<file path="config.mk">
export PLATFORM = asap7
export DESIGN_NAME = uart_word_packer
export DESIGN_NICKNAME = d
export VERILOG_FILES = /design/src/rtl/uart_word_packer.sv
export SDC_FILE = /design/constraint.sdc
export NUM_CORES = 1
export LEC_CHECK = 0
export ABC_AREA = 0
export BUFFER_PORTS_ARGS = -buffer_cell BUFx3_ASAP7_75t_R
export CAP_MARGIN = 10
export CORE_UTILIZATION = 45
export CORNER = TC
export DETAILED_ROUTE_END_ITERATION = 7
export PLACE_DENSITY = 0.63
export SETUP_SLACK_MARGIN = 20.0
export SLEW_MARGIN = 20
export SYNTH_ARGS = -nofsm -noshare
export SYNTH_HDL_FRONTEND = slang
export SYNTH_SLANG_ARGS = --single-unit
</file>
<file path="constraint.sdc">
# times in ps, capacitances in fF
create_clock -name clk -period 480 [get_ports clk]
set_input_delay 96 -clock clk [delete_from_list [all_inputs] [get_ports clk]]
set_output_delay 96 -clock clk [all_outputs]
set_load 1 [all_outputs]
</file>
<file path="src/rtl/uart_word_packer.sv">
// Packs received UART bytes into BYTES_PER_WORD-byte words and issues one write
// strobe per completed word, with timeout resync, clear and full-drop accounting.
module uart_word_packer #(
    parameter int BYTES_PER_WORD = 2,
    parameter bit BIG_ENDIAN     = 1'b1,
    parameter int TIMEOUT_CYCLES = 50000,
    parameter int CNT_W          = 16
) (
    input  logic                          clk,
    input  logic                          rst_n,
    input  logic [7:0]                    rx_data,
    input  logic                          rx_valid,
    input  logic                          sync_clr,
    input  logic                          wfifo_full,
    output logic                          wfifo_wr_en,
    output logic [8*BYTES_PER_WORD-1:0]   wfifo_wr_data,
    output logic                          busy,
    output logic                          timeout_err,
    output logic [CNT_W-1:0]              drop_cnt
);

    localparam int W  = 8 * BYTES_PER_WORD;
    localparam int CW = $clog2(BYTES_PER_WORD + 1);
    localparam logic [0:0] IDLE    = 1'b0;
    localparam logic [0:0] COLLECT = 1'b1;
    localparam logic [CW-1:0]    LAST_CNT = CW'(BYTES_PER_WORD - 1);
    localparam bit               TO_EN    = (TIMEOUT_CYCLES > 0);
    localparam logic [CNT_W-1:0] GAP_LAST = CNT_W'((TIMEOUT_CYCLES > 0) ? (TIMEOUT_CYCLES - 1) : 0);

    logic [0:0]       state_r, state_next_s;
    logic [CW-1:0]    cnt_r, cnt_next_s;
    logic [W-1:0]     acc_r, acc_next_s, acc_shift_s;
    logic [CNT_W-1:0] gap_r, gap_next_s;
    logic             wr_en_r, timeout_err_r;
    logic [W-1:0]     wr_data_r;
    logic [CNT_W-1:0] drop_cnt_r;
    logic             accept_s, complete_s, timeout_s, write_s;

    assign accept_s   = rx_valid & ~sync_clr;
    assign complete_s = accept_s & (cnt_r == LAST_CNT);
    assign write_s    = complete_s & ~wfifo_full;
    // Timeout only fires on a cycle with no byte; an arriving byte wins the race.
    assign timeout_s  = TO_EN && (state_r == COLLECT) && !rx_valid && !sync_clr
                        && (gap_r == GAP_LAST);

    // Accumulator with the incoming byte merged in the configured byte order.
    always_comb begin
        acc_shift_s = acc_r;
        if (BIG_ENDIAN) begin
            acc_shift_s = {acc_r[W-9:0], rx_data};
        end else begin
            acc_shift_s = {rx_data, acc_r[W-1:8]};
        end
    end

    // Next-state logic for the collect FSM, byte count, accumulator and gap counter.
    always_comb begin
        state_next_s = state_r;
        cnt_next_s   = cnt_r;
        acc_next_s   = acc_r;
        gap_next_s   = gap_r;
        if (sync_clr || timeout_s) begin
            state_next_s = IDLE;
            cnt_next_s   = '0;
            acc_next_s   = '0;
            gap_next_s   = '0;
        end else if (accept_s) begin
            gap_next_s = '0;
            if (complete_s) begin
                state_next_s = IDLE;
                cnt_next_s   = '0;
                acc_next_s   = '0;
            end else begin
                state_next_s = COLLECT;
                cnt_next_s   = cnt_r + CW'(1);
                acc_next_s   = acc_shift_s;
            end
        end else if (TO_EN && (state_r == COLLECT)) begin
            gap_next_s = gap_r + CNT_W'(1);
        end else begin
            gap_next_s = gap_r;
        end
    end

    // State registers.
    always_ff @(posedge clk or negedge rst_n) begin
        if (!rst_n) begin
            state_r <= IDLE;
            cnt_r   <= '0;
            acc_r   <= '0;
            gap_r   <= '0;
        end else begin
            state_r <= state_next_s;
            cnt_r   <= cnt_next_s;
            acc_r   <= acc_next_s;
            gap_r   <= gap_next_s;
        end
    end

    // Registered outputs: write strobe/data, timeout pulse and saturating drop count.
    always_ff @(posedge clk or negedge rst_n) begin
        if (!rst_n) begin
            wr_en_r       <= 1'b0;
            wr_data_r     <= '0;
            timeout_err_r <= 1'b0;
            drop_cnt_r    <= '0;
        end else begin
            wr_en_r       <= write_s;
            timeout_err_r <= timeout_s;
            if (write_s) begin
                wr_data_r <= acc_shift_s;
            end
            if (complete_s && wfifo_full && (drop_cnt_r != {CNT_W{1'b1}})) begin
                drop_cnt_r <= drop_cnt_r + CNT_W'(1);
            end
        end
    end

    assign wfifo_wr_en   = wr_en_r;
    assign wfifo_wr_data = wr_data_r;
    assign timeout_err   = timeout_err_r;
    assign drop_cnt      = drop_cnt_r;
    assign busy          = (state_r == COLLECT);

endmodule

</file>
<file path="asap7_excerpts/config.mk">
# Excerpt of asap7/config.mk
# A value set with ?= is a default, which the design's own settings replace.
export DONT_USE_CELLS          = *x1p*_ASAP7* *xp*_ASAP7*
export DONT_USE_CELLS          += SDF* ICG*
export IO_PLACER_H             ?= M4
export IO_PLACER_V             ?= M5
export MIN_ROUTING_LAYER       ?= M2
export MIN_CLK_ROUTING_LAYER   ?= M4
export MAX_ROUTING_LAYER       ?= M7
</file>
<file path="asap7_excerpts/tech.lef">
# Excerpt of asap7/lef/asap7_tech_1x_201209.lef
LAYER M1
  TYPE ROUTING ;
  DIRECTION VERTICAL ;
  PITCH 0.036 ;
  WIDTH 0.018 ;
END M1
LAYER M2
  TYPE ROUTING ;
  DIRECTION HORIZONTAL ;
  WIDTH 0.018 ;
  PITCH 0.045 0.036 ;
END M2
LAYER M3
  TYPE ROUTING ;
  DIRECTION VERTICAL ;
  PITCH 0.036 ;
  WIDTH 0.018 ;
END M3
LAYER M4
  TYPE ROUTING ;
  DIRECTION HORIZONTAL ;
  PITCH 0.048 ;
  WIDTH 0.024 ;
END M4
LAYER M5
  TYPE ROUTING ;
  DIRECTION VERTICAL ;
  PITCH 0.048 ;
  WIDTH 0.024 ;
END M5
LAYER M6
  TYPE ROUTING ;
  DIRECTION HORIZONTAL ;
  PITCH 0.064 ;
  WIDTH 0.032 ;
END M6
LAYER M7
  TYPE ROUTING ;
  DIRECTION VERTICAL ;
  PITCH 0.064 ;
  WIDTH 0.032 ;
  TYPE ROUTING ;
  DIRECTION VERTICAL ;
END M7
# Excerpt of asap7/lef/asap7sc7p5t_28_R_1x_220121a.lef
SITE asap7sc7p5t
  CLASS CORE ;
  SIZE 0.054 BY 0.270 ;
END asap7sc7p5t
</file>
<file path="asap7_excerpts/setRC.tcl">
# Excerpt of asap7/setRC.tcl
# Resistance in kohm and capacitance in fF, per um of wire. Final timing uses extracted values instead.
set_layer_rc -layer M2 -resistance 4.62311E-02 -capacitance 1.84542E-01
set_layer_rc -layer M3 -resistance 3.63251E-02 -capacitance 1.53955E-01
set_layer_rc -layer M4 -resistance 2.03083E-02 -capacitance 1.89434E-01
set_layer_rc -layer M5 -resistance 1.93005E-02 -capacitance 1.71593E-01
set_layer_rc -layer M6 -resistance 1.18619E-02 -capacitance 1.76146E-01
set_layer_rc -layer M7 -resistance 1.25311E-02 -capacitance 1.47030E-01
set_wire_rc -signal -resistance 3.23151E-02 -capacitance 1.73323E-01
set_wire_rc -clock -resistance 5.13971E-02 -capacitance 1.44549E-01
</file>
<file path="asap7_excerpts/cells.lib">
/* Excerpt of the cell library that the flow read, with its values unchanged. It holds, for a
   selection of cell families, the type with the most total area after synthesis (run 1). It also
   covers part of the worst setup path after layout (run 1). Delay tables are given for some arcs of
   that path, cut to the rows and columns near its slews and loads. Of an arc's conditions, only
   those that set its delay on the path are kept. The other tables are samples, cut to their first
   index points. Units and nominal conditions, the same in each file, are given once. Other cells,
   attributes and tables are omitted. */
/* asap7/lib/NLDM/asap7sc7p5t_INVBUF_RVT_TT_nldm_220122.lib.gz */
library (asap7sc7p5t_INVBUF_RVT_TT_nldm_211120) {
  delay_model : table_lookup;
  capacitive_load_unit (1,ff);
  leakage_power_unit : "1pW";
  time_unit : "1ps";
  voltage_unit : "1V";
  nom_temperature : 25;
  nom_voltage : 0.7;
  operating_conditions (PVT_0P7V_25C) {
    process : 1;
    temperature : 25;
    voltage : 0.7;
  }
  power_lut_template (power_template_7x7_x1) {
    variable_1 : input_transition_time;
    variable_2 : total_output_net_capacitance;
  }
  cell (INVx1_ASAP7_75t_R) {
    area : 0.04374;
    leakage_power () {
      value : 51.1588;
    }
    pin (Y) {
      direction : output;
      function : "!A";
      internal_power () {
        related_pin : "A";
        rise_power (power_template_7x7_x1) {
          index_1 ("5, 10, 20");
          index_2 ("0.72, 1.44");
          values ( \
            "0.121576, 0.124757", \
            "0.116237, 0.119238", \
            "0.114365, 0.116262" \
          );
        }
      }
    }
    pin (A) {
      direction : input;
      capacitance : 0.619928;
    }
  }
}
/* asap7/lib/NLDM/asap7sc7p5t_SEQ_RVT_TT_nldm_220123.lib */
library (asap7sc7p5t_SEQ_RVT_TT_nldm_220123) {
  lu_table_template (delay_template_7x7) {
    variable_1 : input_net_transition;
    variable_2 : total_output_net_capacitance;
  }
  power_lut_template (passive_power_template_7x1) {
    variable_1 : input_transition_time;
  }
  cell (DFFASRHQNx1_ASAP7_75t_R) {
    area : 0.37908;
    leakage_power () {
      value : 288.555;
    }
    pin (QN) {
      direction : output;
      function : "IQN";
      timing () {
        related_pin : "CLK";
        timing_sense : non_unate;
        timing_type : rising_edge;
        cell_fall (delay_template_7x7) {
          index_1 ("20, 40");
          index_2 ("5.76, 11.52, 23.04");
          values ( \
            "85.7377, 107.359, 146.133", \
            "91.4094, 113.046, 151.79" \
          );
        }
      }
    }
    pin (CLK) {
      direction : input;
      capacitance : 0.462899;
      internal_power () {
        when : "(!D * !RESETN * !SETN * !QN)";
        rise_power (passive_power_template_7x1) {
          index_1 ("5, 10, 20");
          values ( \
            "0.267014, 0.264108, 0.259228" \
          );
        }
      }
    }
    pin (D) {
      direction : input;
      capacitance : 0.561679;
    }
    pin (RESETN) {
      direction : input;
      capacitance : 0.73979;
    }
    pin (SETN) {
      direction : input;
      capacitance : 1.07945;
    }
    ff (IQN,IQNN) {
      clear : "!SETN";
      clocked_on : "CLK";
      next_state : "!D";
      preset : "!RESETN";
    }
  }
}
/* asap7/lib/NLDM/asap7sc7p5t_SIMPLE_RVT_TT_nldm_211120.lib.gz */
library (asap7sc7p5t_SIMPLE_RVT_TT_nldm_211120) {
  lu_table_template (delay_template_7x7_x1) {
    variable_1 : input_net_transition;
    variable_2 : total_output_net_capacitance;
  }
  cell (AND2x2_ASAP7_75t_R) {
    area : 0.08748;
    leakage_power () {
      value : 149.786;
    }
    pin (Y) {
      direction : output;
      function : "(A * B)";
    }
    pin (A) {
      direction : input;
      capacitance : 0.483326;
    }
    pin (B) {
      direction : input;
      capacitance : 0.526322;
    }
  }
  cell (AND2x4_ASAP7_75t_R) {
    area : 0.1458;
    pin (Y) {
      direction : output;
      function : "(A * B)";
      timing () {
        related_pin : "B";
        timing_sense : positive_unate;
        timing_type : combinational;
        cell_rise (delay_template_7x7_x1) {
          index_1 ("5, 10, 20");
          index_2 ("2.88, 5.76");
          values ( \
            "18.6756, 22.2682", \
            "20.1789, 23.7591", \
            "23.3771, 26.9482" \
          );
        }
      }
    }
    pin (A) {
      direction : input;
      capacitance : 1.02282;
    }
    pin (B) {
      direction : input;
      capacitance : 0.986417;
    }
  }
  cell (OR3x1_ASAP7_75t_R) {
    area : 0.08748;
    leakage_power () {
      value : 98.7865;
    }
    pin (Y) {
      direction : output;
      function : "(A) + (B) + (C)";
    }
    pin (A) {
      direction : input;
      capacitance : 0.591509;
    }
    pin (B) {
      direction : input;
      capacitance : 0.553062;
    }
    pin (C) {
      direction : input;
      capacitance : 0.553348;
    }
  }
  cell (OR5x2_ASAP7_75t_R) {
    area : 0.13122;
    pin (Y) {
      direction : output;
      function : "(A) + (B) + (C) + (D) + (E)";
      timing () {
        related_pin : "D";
        timing_sense : positive_unate;
        timing_type : combinational;
        cell_fall (delay_template_7x7_x1) {
          index_1 ("10, 20");
          index_2 ("1.44, 2.88, 5.76");
          values ( \
            "56.1176, 61.313, 69.4385", \
            "58.1499, 63.3623, 71.4541" \
          );
        }
      }
    }
    pin (A) {
      direction : input;
      capacitance : 0.517105;
    }
    pin (B) {
      direction : input;
      capacitance : 0.469478;
    }
    pin (C) {
      direction : input;
      capacitance : 0.467634;
    }
    pin (D) {
      direction : input;
      capacitance : 0.469152;
    }
    pin (E) {
      direction : input;
      capacitance : 0.506193;
    }
  }
  cell (XNOR2x1_ASAP7_75t_R) {
    area : 0.17496;
    pin (Y) {
      direction : output;
      function : "(A * B) + (!A * !B)";
      timing () {
        related_pin : "B";
        timing_sense : negative_unate;
        timing_type : combinational;
        when : "!A";
        cell_rise (delay_template_7x7_x1) {
          index_1 ("20, 40");
          index_2 ("0.72, 1.44");
          values ( \
            "13.9732, 17.0987", \
            "17.5456, 21.2578" \
          );
        }
      }
    }
    pin (A) {
      direction : input;
      capacitance : 1.51956;
    }
    pin (B) {
      direction : input;
      capacitance : 1.51635;
    }
  }
  cell (XNOR2x2_ASAP7_75t_R) {
    area : 0.16038;
    leakage_power () {
      value : 236.537;
    }
    pin (Y) {
      direction : output;
      function : "(A * B) + (!A * !B)";
    }
    pin (A) {
      direction : input;
      capacitance : 0.972655;
    }
    pin (B) {
      direction : input;
      capacitance : 0.940348;
    }
  }
}
</file>
Word level (Yosys, flattened, before mapping)

Cells that the tools add are included.

Bits in registers: 61
Bits of input ports: 13
Output and inout port bits: 35
Word-level logic and storage cells: 41

Add/subtract/negate cells: 3
Eq/ne operators: 3
Mux-type cells: 12
Bitwise logic cells: 5
Reductions and logical operators: 10

Operators by type and width:

| operator                                                              | number |
|---|---|
| 16-bit 2-to-1 mux                                                     | 3 |
| 16-bit by 1-bit adder with 16-bit output, second input constant       | 2 |
| 8-bit 2-to-1 mux                                                      | 3 |
| 16-bit equality test, second input constant                           | 1 |
| 16-bit != test, second input constant                                 | 1 |
| 2-bit 2-to-1 mux                                                      | 3 |
| 1-bit logical AND                                                     | 5 |
| 1-bit bitwise AND                                                     | 3 |
| 1-bit 2-to-1 mux                                                      | 3 |
| 3-bit nonzero test                                                    | 1 |
| 2-bit by 1-bit adder with 2-bit output, second input constant         | 1 |
| 2-bit by 1-bit equality test with 1-bit output, second input constant | 1 |
| 1-bit logical NOT                                                     | 2 |
| 1-bit inverter                                                        | 2 |
| 2-bit nonzero test                                                    | 1 |
| 1-bit logical OR                                                      | 1 |

Depth between registers and ports, before layout

Gate-level depths: netlist (run 1).

Depth after elaboration: 6
Gate-level depth with buffers: 10
Gate-level depth less buffers: 6

Least setup slack after synthesis (run 1)

Ideal clock, no wire load.

Kind: in2reg
From: input port rx_valid
To: register wr_data_r[7] (netlist: wfifo_wr_data[7])
Setup time: 18.8 ps
Data arrival time: 308.0 ps
Required time: 461.2 ps
Setup slack: 153.2 ps
Stages on the path: 10
Path buffers: 4
Path through: BUFx3 INVx2 OR4x1 BUFx3 OR2x2 BUFx3 INVx4 BUFx6f AND2x2 AO21x2

Longest elaborated chain between the ends: 3

RTL lines:

| item                 | RTL line | text |
|---|---|---|
| from (decl)          | 12       | `input logic rx_valid,` |
| 1-bit bitwise AND    | 39       | `assign accept_s = rx_valid & ~sync_clr;` |
| 1-bit bitwise AND    | 40       | `assign complete_s = accept_s & (cnt_r == LAST_CNT);` |
| 1-bit bitwise AND    | 41       | `assign write_s = complete_s & ~wfifo_full;` |
| named net write_s    | 37       | `logic accept_s, complete_s, timeout_s, write_s;` |
| to (signal assigned) | 111      | `wr_data_r <= acc_shift_s;` |
| to (decl)            | 35       | `logic [W-1:0] wr_data_r;` |

The timed path passes the listed nets, and every way through them passes these cells.
A chain may end at the register's enable or synchronous reset.

Final worst setup path (run 1)

From: register state_r (netlist: busy)
To: register gap_r[14]

Longest elaborated chain between the ends: 5
Elaborated cells between the ends (all ways): 6
Those cells by class: 1 x mux; 5 x reduce/logical

RTL lines:

| item                                                                     | RTL line | text |
|---|---|---|
| from (decl)                                                              | 30       | `logic [0:0] state_r, state_next_s;` |
| from (signal assigned)                                                   | 93       | `state_r <= state_next_s;` |
| 1-bit logical AND (2 in a row)                                           | 43       | `assign timeout_s = TO_EN && (state_r == COLLECT) && !rx_valid && !sync_clr` |
| 1-bit logical AND                                                        | 44       | `&& (gap_r == GAP_LAST);` |
| 1-bit logical OR                                                         | 62       | `if (sync_clr \|\| timeout_s) begin` |
| 3-bit nonzero test (no source line) or 16-bit 2-to-1 mux (tied branches) | n/a      |  |
| to (signal assigned)                                                     | 96       | `gap_r <= gap_next_s;` |
| to (decl)                                                                | 33       | `logic [CNT_W-1:0] gap_r, gap_next_s;` |

Parallel ways exist; a longest one is shown, timed or not.

Use of the excerpt's cells after synthesis (run 1)

Instances and area:

| library cell                  | number | total area (µm²) |
|---|---|---|
| DFFASRHQNx1                   | 61     | 23.124 |
| INVx1                         | 54     | 2.362 |
| OR3x1                         | 22     | 1.925 |
| XNOR2x2                       | 10     | 1.604 |
| AND2x2                        | 14     | 1.225 |
| XNOR2x1                       | 2      | 0.350 |
| AND2x4                        | 1      | 0.146 |
| OR5x2                         | 1      | 0.131 |
| types not in the excerpt (28) | 115    | 12.233 |
| all cells                     | 280    | 43.098 |

Worst setup path after layout (run 1), arc by arc

Loads are pin plus wire capacitance. Wire resistance can move a delay away from a plain table lookup.

Kind: reg2reg
Launch clock arrival: 61.9 ps

Arc by arc:

| library cell | arc       | transitions  | wire delay to the input (ps) | input transition (ps) | fanout | load (fF) | cell delay (ps) | output arrival (ps) |
|---|---|---|---|---|---|---|---|---|
| DFFASRHQNx1  | CLK to QN | rise to fall | 0.0                          | 33.3                  | 10     | 8.92      | 100.4           | 162.3 |
| OR2x4        | A to Y    | fall to fall | 0.9                          | 81.3                  | 3      | 2.04      | 49.5            | 212.7 |
| OR5x2        | D to Y    | fall to fall | 0.2                          | 15.2                  | 4      | 3.10      | 62.9            | 275.8 |
| OR5x1        | E to Y    | fall to fall | 0.3                          | 26.7                  | 2      | 2.28      | 58.2            | 334.3 |
| XNOR2x1      | B to Y    | fall to rise | 0.2                          | 28.4                  | 1      | 1.06      | 17.0            | 351.5 |
| AND2x4       | B to Y    | rise to rise | 0.1                          | 19.7                  | 1      | 0.61      | 20.5            | 372.1 |

Data arrival time: 372.1 ps
Required time: 524.9 ps
Setup slack: 152.8 ps

==> metrics.md, run 1 <==
| Metric | Value |
|---|---|
| Hold_buf cts | 0 |
| WP depth | 5 |
| Synth Register Bits | about 60 |
| Post-layout min period | 327 ps |
| CP arrival | 372 ps |
| Routed length per instance | roughly 1.6 um |
| CTS tree | built |
| Critical path class | reg -> reg |
| Post-synthesis cell type count | 36 |
| Required @ worst endpoint | 525 ps |
| Clock Skew | around 6.4 ps |
| M3 WL | approximately 330 um |
| WL final | approximately 730 um |
| Reg2Reg Depth | 5 |
| Clk sink count | 61 |
| Pint | between 200 and 300 uW |
| Setup crit end kind | flip-flop |
| Post-route cell area | about 52 um2 |
| Die height | 11.8 um |
| Largest net degree at the start of global routing | between 60 and 70 |
| Share of layout cells above drive strength 1 | 0.314 |
| Via-per-instance ratio | between 6 and 7 |
| Top delay family on crit path | simple AND/OR/NAND/NOR gates |
| M4 Wirelength | 54 um |
| Outcome | finished clean |
| Leakage | roughly 36 nW |
| HPWL Detailed | between 500 and 600 um |
| I/O pin cnt | 48 |
| Non-filler cells, final | 459 |
| Switching Fraction | 0.321 |
| Antenna Nets Post-Route | 0 |
| CTS buffer count | 9 |
| # nets final | 398 |
| WHS Path Cells | 2 |
| Syn-to-layout area delta | 21.1% |
| Syn_area_per_cell | between 0.15 and 0.2 um2 |
| Drt first pass iters | 2 |
| Total number of vias | between 2000 and 3000 |
| Post-CTS Setup Inserts | 0 |
| Synth warn | 1 |
| Hold Path Class | in -> reg |
| Vias in the first global route | 2665 |
| All-Layer GR Usage | 0.0676 |
| Max-cap violation count | 0 |
| Clk Latency, worst-skew pair | 63 ps |
| Combinational share of power | 0.279 |
| Cell Chain, Critical Path | OR2x4, OR5x2, OR5x1, XNOR2x1, AND2x4 |
| P_sw | approximately 120 uW |
| Tcrit/Tclk final | 0.682 |
| Setup tns final | 0 ps |
| CP Max Fanout | 10 |
| Register area share after synthesis | 0.537 |
| # placed instances | between 400 and 500 |
| Slowest CP cell | DFFASRHQNx1 |
| Main synth FF type | DFFASRHQNx1 |
| Buffers on Ports | 47 |
| Slew HR | 0.316 |
| Final Power | ~370 uW |
| Placed inst area | slightly above 50 um2 |
| Initial Utilization | 0.469 |
| Clock Path Buffers | 2 |
| Final setup fails | 0 |
| Worst Tran Pin Value | approximately 220 ps |
| Post-synth top area share | 0.537 |
| Synth area leader | DFFASRHQNx1 |
| Cell Pwr Density | 7160 nW/um2 |
| Clock power frac | 0.280 |
| Area of the die | between 100 and 150 um2 |
| Fmax | around 3 GHz |
| GR Overflow Total | 0 |
| Async set or reset register ratio after synthesis | 1.00 |
| Die W | around 12 um |
| Drt drc | 0 |
| Worst IR Drop VDD | approximately 0.0026 V |
| Sequential share of power | 0.441 |
| Synth area leaders | DFFASRHQNx1 (54%), INVx1 (5.5%), OR3x1 (4.5%) |
| Core Rows | 35 |
| Post-cts repair resize count | 0 |
| Wl on M2 | between 300 and 400 um |
| Global-route wire length before repair | about 1.2 mm |
| Startpoint Class | flip-flop |
| Worst-path clk slew | roughly 33 ps |
| Post-Syn Instances | 280 |
| RSZ-0062 raised after global routing | no |
| 1st-iter DRT viols | between 40 and 50 |
| Buffers and inverters on the worst path | 0 |
| Syn Std Cell Area | about 43 um2 |
| CTS Root Cell | BUFx2 |
| GPL Wtd Cong | around 0.55 |
| Slowest stage delay, CP | approximately 100 ps |
| Total inserted antenna cells | 0 |
| CTS HTree Levels | 3 |
| Endpoints failing hold | 0 |
| Core Box Area | roughly 92 um2 |
| Count of final max-slew check failures | 0 |
## final timing paths
check / from / to / slack (ps)
worst max-delay path: busy$_DFFE_PN0P_ / gap_r[14]$_DFFE_PN0P_ / 153
worst min-delay path: rx_data[1] / acc_r[1]$_DFFE_PN0P_ / 46
worst max register to register: busy$_DFFE_PN0P_ / gap_r[14]$_DFFE_PN0P_ / 153
worst min register to register: drop_cnt[14]$_DFFE_PN0P_ / drop_cnt[14]$_DFFE_PN0P_ / 60
max in group asynchronous: rst_n / gap_r[10]$_DFFE_PN0P_ / 369
min in group asynchronous: rst_n / gap_r[13]$_DFFE_PN0P_ / 47
## layer usage
metal	track usage	share of wire	vias to the layer above
M7	0	0	-
M6	0	0	0
M5	0.0322	0.055	0
M4	0.0215	0.074	40
M3	0.123	0.45	119
M2	0.160	0.42	1549
M1	-	-	1056
## logic make-up (layout without fill, tap and decap cells)
logic type	Yosys count	after routing	share of synthesized area
AOI/OAI and AO/OA	41	41	0.107
buffers and inverters	70	119	0.0886
and+or+nand+nor	93	93	0.214
other	1	61	0.00101
DFF	61	61	0.537
xor gates and xnor gates	14	14	0.0528
## worst register-to-register path, stage by stage (launching register included)
cell,delay [ps]
DFFASRHQNx1,100
OR2x4,50
OR5x2,63
OR5x1,58
XNOR2x1,17
AND2x4,21
## Yosys cell counts, types with 2 or more instances
| master | number |
|---|---|
| OA211x2 | 2 |
| XNOR2x2 | 10 |
| OR2x2 | 3 |
| OR4x1 | 16 |
| AND2x2 | 14 |
| NOR3x1 | 2 |
| AO22x2 | 8 |
| AND4x1 | 3 |
| OA21x2 | 10 |
| AND3x1 | 11 |
| BUFx6f | 2 |
| OAI21x1 | 4 |
| XNOR2x1 | 2 |
| BUFx3 | 5 |
| INVx2 | 2 |
| BUFx2 | 4 |
| AO21x1 | 10 |
| OR2x4 | 2 |
| NOR2x1 | 6 |
| AOI22x1 | 2 |
| BUFx4f | 2 |
| OR3x1 | 22 |
| NAND2x1 | 7 |
| AOI21x1 | 4 |
| OR5x1 | 2 |
| XOR2x2 | 2 |
| DFFASRHQNx1 | 61 |
| INVx1 | 54 |
## cell type report
type,instances,area (um2)
Clock buffer,13,1.39
Clock inverter,2,0.175
Fill cell,514,39.7
Inverter,57,2.57
Multi-Input combinational cell,148,16.1
Sequential cell,61,23.1
Tap cell,70,2.04
Tie cell,61,2.67
Timing Repair Buffer,47,4.11
## cells in the final DEF, fill, tap and decap left out, types with 7 or more instances in the layout
| master | Yosys | routed |
|---|---|---|
| BUFx3 | 5 | 47 |
| OA21x2 | 10 | 10 |
| XNOR2x2 | 10 | 10 |
| DFFASRHQNx1 | 61 | 61 |
| AO21x1 | 10 | 10 |
| AO22x2 | 8 | 8 |
| OR4x1 | 16 | 16 |
| AND3x1 | 11 | 11 |
| INVx1 | 54 | 54 |
| NAND2x1 | 7 | 7 |
| OR3x1 | 22 | 22 |
| TIEHIx1 | 1 | 61 |
| AND2x2 | 14 | 14 |
| BUFx2 | 4 | 9 |
## registers in the layout, summed over array words and instances, names as in the netlist
register	flops
acc_r	8
drop_cnt	16
wfifo_wr_data	16
cnt_r	2
timeout_err	1
busy	1
gap_r	16
wfifo_wr_en	1
## metrics by stage
step / utilization / setup WS [ps] / hold slack [ps]
2_1_floorplan: - / 153 / 58.3
3_3_place_gp: 0.551 / 149 / 61.3
3_5_place_dp: 0.551 / 145 / 61.2
4_1_cts: 0.568 / 155 / 44.7
5_1_grt: 0.568 / 147 / 40.3
6_report: 0.568 / 153 / 46.0
## power by group through the flow
stage	clock [mW]	sequential, mW	combinational (mW)
floorplan	0	0.163	0.0665
global placement	0	0.168	0.104
detailed placement	0	0.169	0.105
CTS	0.106	0.165	0.106
global route	0.111	0.167	0.110
finish	0.105	0.165	0.104
Note: power is estimated with default switching activity, not from simulation.
==> run 2: changes to the inputs <==
- clock period: 480 -> 320 ps (I/O delays scaled with it)
==> run 2 against run 1 <==
  * Register-to-register slack lost 130 ps
  * Total power up 56%
  * Worst setup slack got worse by 130 ps
  * Sequential cell count stayed put
  * Sequential share of layout area shrank 1.0 points
  * Count of clock-buffer cells in the layout grew 1
  * Sequential power grew 45%
  * Die area unchanged
  * Critical path depth up 1
  * Via count rose by 1.3%
  * Clock skew increased by 0.17 ps
  * Critical path type unchanged
  * Largest cell class unchanged
  * Largest power group unchanged
==> metrics.md, run 2 (synthesized netlist as in run 1, its figures left out) <==
| Metric | Value |
|---|---|
| Count of final max-slew check failures | 0 (unchanged) |
| CTS HTree Levels | 3 (unchanged) |
| GPL Wtd Cong | 0.541 (was 0.552) |
| Clock Path Buffers | 2 (unchanged) |
| Cell Pwr Density | 10900 nW/um2 (was 7160 nW/um2) |
| Critical path class | reg -> reg (unchanged) |
| Post-layout min period | 295 ps (was 327 ps) |
| Share of layout cells above drive strength 1 | 0.336 (was 0.314) |
| CTS tree | built (unchanged) |
| Max-cap violation count | 0 (unchanged) |
| # placed instances | 455 (was 444) |
| Global-route wire length before repair | 1.21 mm (was 1.22 mm) |
| Final Power | 582 uW (was 374 uW) |
| Fillers | 513 (was 514) |
| Routed length per instance | 1.54 um (was 1.59 um) |
| Most frequent cells in the layout | DFFASRHQNx1 (61), TIEHIx1 (61), BUFx3 (60) (was DFFASRHQNx1 (61), TIEHIx1 (61), INVx1 (54)) |
| Slew HR | 0.375 (was 0.316) |
| Leakage | 37.7 nW (was 35.7 nW) |
| Clk sink count | 61 (unchanged) |
| # nets final | 411 (was 398) |
| Setup tns final | 0 ps (unchanged) |
| HPWL Detailed | 545 um (was 519 um) |
| Die W | 11.8 um (unchanged) |
| Hold Path Class | in -> reg (unchanged) |
| Minimum hold slack | 14.5 ps (was 46.0 ps) |
| Outcome | finished clean (unchanged) |
| Total number of vias | 2800 (was 2764) |
| CP Max Fanout | 5 (was 10) |
| Clock Skew | 6.54 ps (was 6.36 ps) |
| CP arrival | 338 ps (was 372 ps) |
| Die height | 11.8 um (unchanged) |
| Vias in the first global route | 2632 (was 2665) |
| I/O pin cnt | 48 (unchanged) |
| RSZ-0062 raised after global routing | no (unchanged) |
| Register area | 23.1 um2 (unchanged) |
| Worst IR Drop VDD | 0.00381 V (was 0.00257 V) |
| Drt first pass iters | 2 (unchanged) |
| All-Layer GR Usage | 0.0671 (was 0.0676) |
| Startpoint Class | flip-flop (unchanged) |
| Core Box Area | 91.9 um2 (unchanged) |
| Drt drc | 0 (unchanged) |
| GR Overflow Total | 0 (unchanged) |
| Worst Tran Pin Value | 200 ps (was 219 ps) |
| 1st-iter DRT viols | 91 (was 41) |
| Total inserted antenna cells | 0 (unchanged) |
| Area of the die | 139 um2 (unchanged) |
| Final setup fails | 0 (unchanged) |
| Core Rows | 35 (unchanged) |
| Fmax | 3.39 GHz (was 3.06 GHz) |
| Syn-to-layout area delta | 23.9% (was 21.1%) |
| Endpoints failing hold | 0 (unchanged) |
| Initial Utilization | 0.469 (unchanged) |
| CTS Root Cell | BUFx2 (unchanged) |
| Via-per-instance ratio | 5.93 (was 6.02) |
| Non-filler cells, final | 472 (was 459) |
| Tcrit/Tclk final | 0.922 (was 0.682) |
| Antenna Nets Post-Route | 0 (unchanged) |
| Multi-input gate area | 16.1 um2 (unchanged) |
| Required @ worst endpoint | 363 ps (was 525 ps) |
| Setup crit end kind | flip-flop (unchanged) |
| WL final | 726 um (was 728 um) |
| CTS buffer count | 9 (unchanged) |
| Largest net degree at the start of global routing | 62 (unchanged) |
| Buffers on Ports | 47 (unchanged) |
| Clk Latency, worst-skew pair | 61 ps (was 63 ps) |
| Hold_buf cts | 0 (unchanged) |
| Worst-path clk slew | 34 ps (was 33 ps) |
==> run 2: cell types whose count changed in the layout (fill, tap and decap cells not counted), sizes merged <==
cell  previous run  this run
BUF             60        74
INV             59        58
==> run 2: worst max-delay path, cell delays in order, from the launching register on <==
cell and delay, ps:
DFFASRHQNx1 72, OR4x1 54, BUFx3 30, OR4x2 47, XNOR2x2 27, OR4x1 38
INVx1 9
==> run 2: worst paths after layout <==
check                                               from                  endpoint  slack [ps]  depth (start not counted)
worst max-delay path                gap_r[2]$_DFFE_PN0P_      gap_r[6]$_DFFE_PN0P_          25                          6
worst min-delay path                          rx_data[5]      acc_r[5]$_DFFE_PN0P_          15                          2
worst max register to register      gap_r[2]$_DFFE_PN0P_      gap_r[6]$_DFFE_PN0P_          25                          6
worst min register to register  drop_cnt[14]$_DFFE_PN0P_  drop_cnt[14]$_DFFE_PN0P_          59                          1
max in group asynchronous                          rst_n   drop_cnt[2]$_DFFE_PN0P_         241                          1
min in group asynchronous                          rst_n      gap_r[9]$_DFFE_PN0P_          23                          1
==> run 2: per-layer routing <==
metal	GRT usage	wire length [um]	up-vias
M2	0.162	293	1542
M1	-	-	1085
M3	0.123	335	133
M5	0.0277	39	0
M4	0.0201	57	40
M7	0	0	-
M6	0	0	0
==> run 2: cell type report <==
| type | instances | area share |
|---|---|---|
| tie | 61 | 0.0500 |
| sequential | 61 | 0.433 |
| timing repair buffer | 60 | 0.0983 |
| inverter | 57 | 0.0480 |
| clock inverter | 1 | 0.00191 |
| multi-input combinational | 148 | 0.302 |
| clock buffer | 14 | 0.0289 |
| tap | 70 | 0.0382 |
==> run 2: repair_timing <==
| action | CTS | global route |
|---|---|---|
| setup buffers | 0 | 2 |
| endpoints found under the setup margin | 0 | 8 |
| resized for setup | 0 | 0 |
==> run 2: per-stage QoR <==
step                utilization  area, um2  setup WS [ps]
floorplan                     -       45.7           25.2
global placement          0.562       51.6           29.4
detailed placement        0.562       51.6           22.6
CTS                       0.580       53.2           23.8
global route              0.581       53.4           20.2
finish                    0.581       53.4           24.9
==> run 2: where the power goes <==
part / internal (mW) / total, mW / switching (mW)
Combinational: 0.100 / 0.178 / 0.0783
Clock: 0.0850 / 0.164 / 0.0792
Sequential: 0.217 / 0.239 / 0.0221
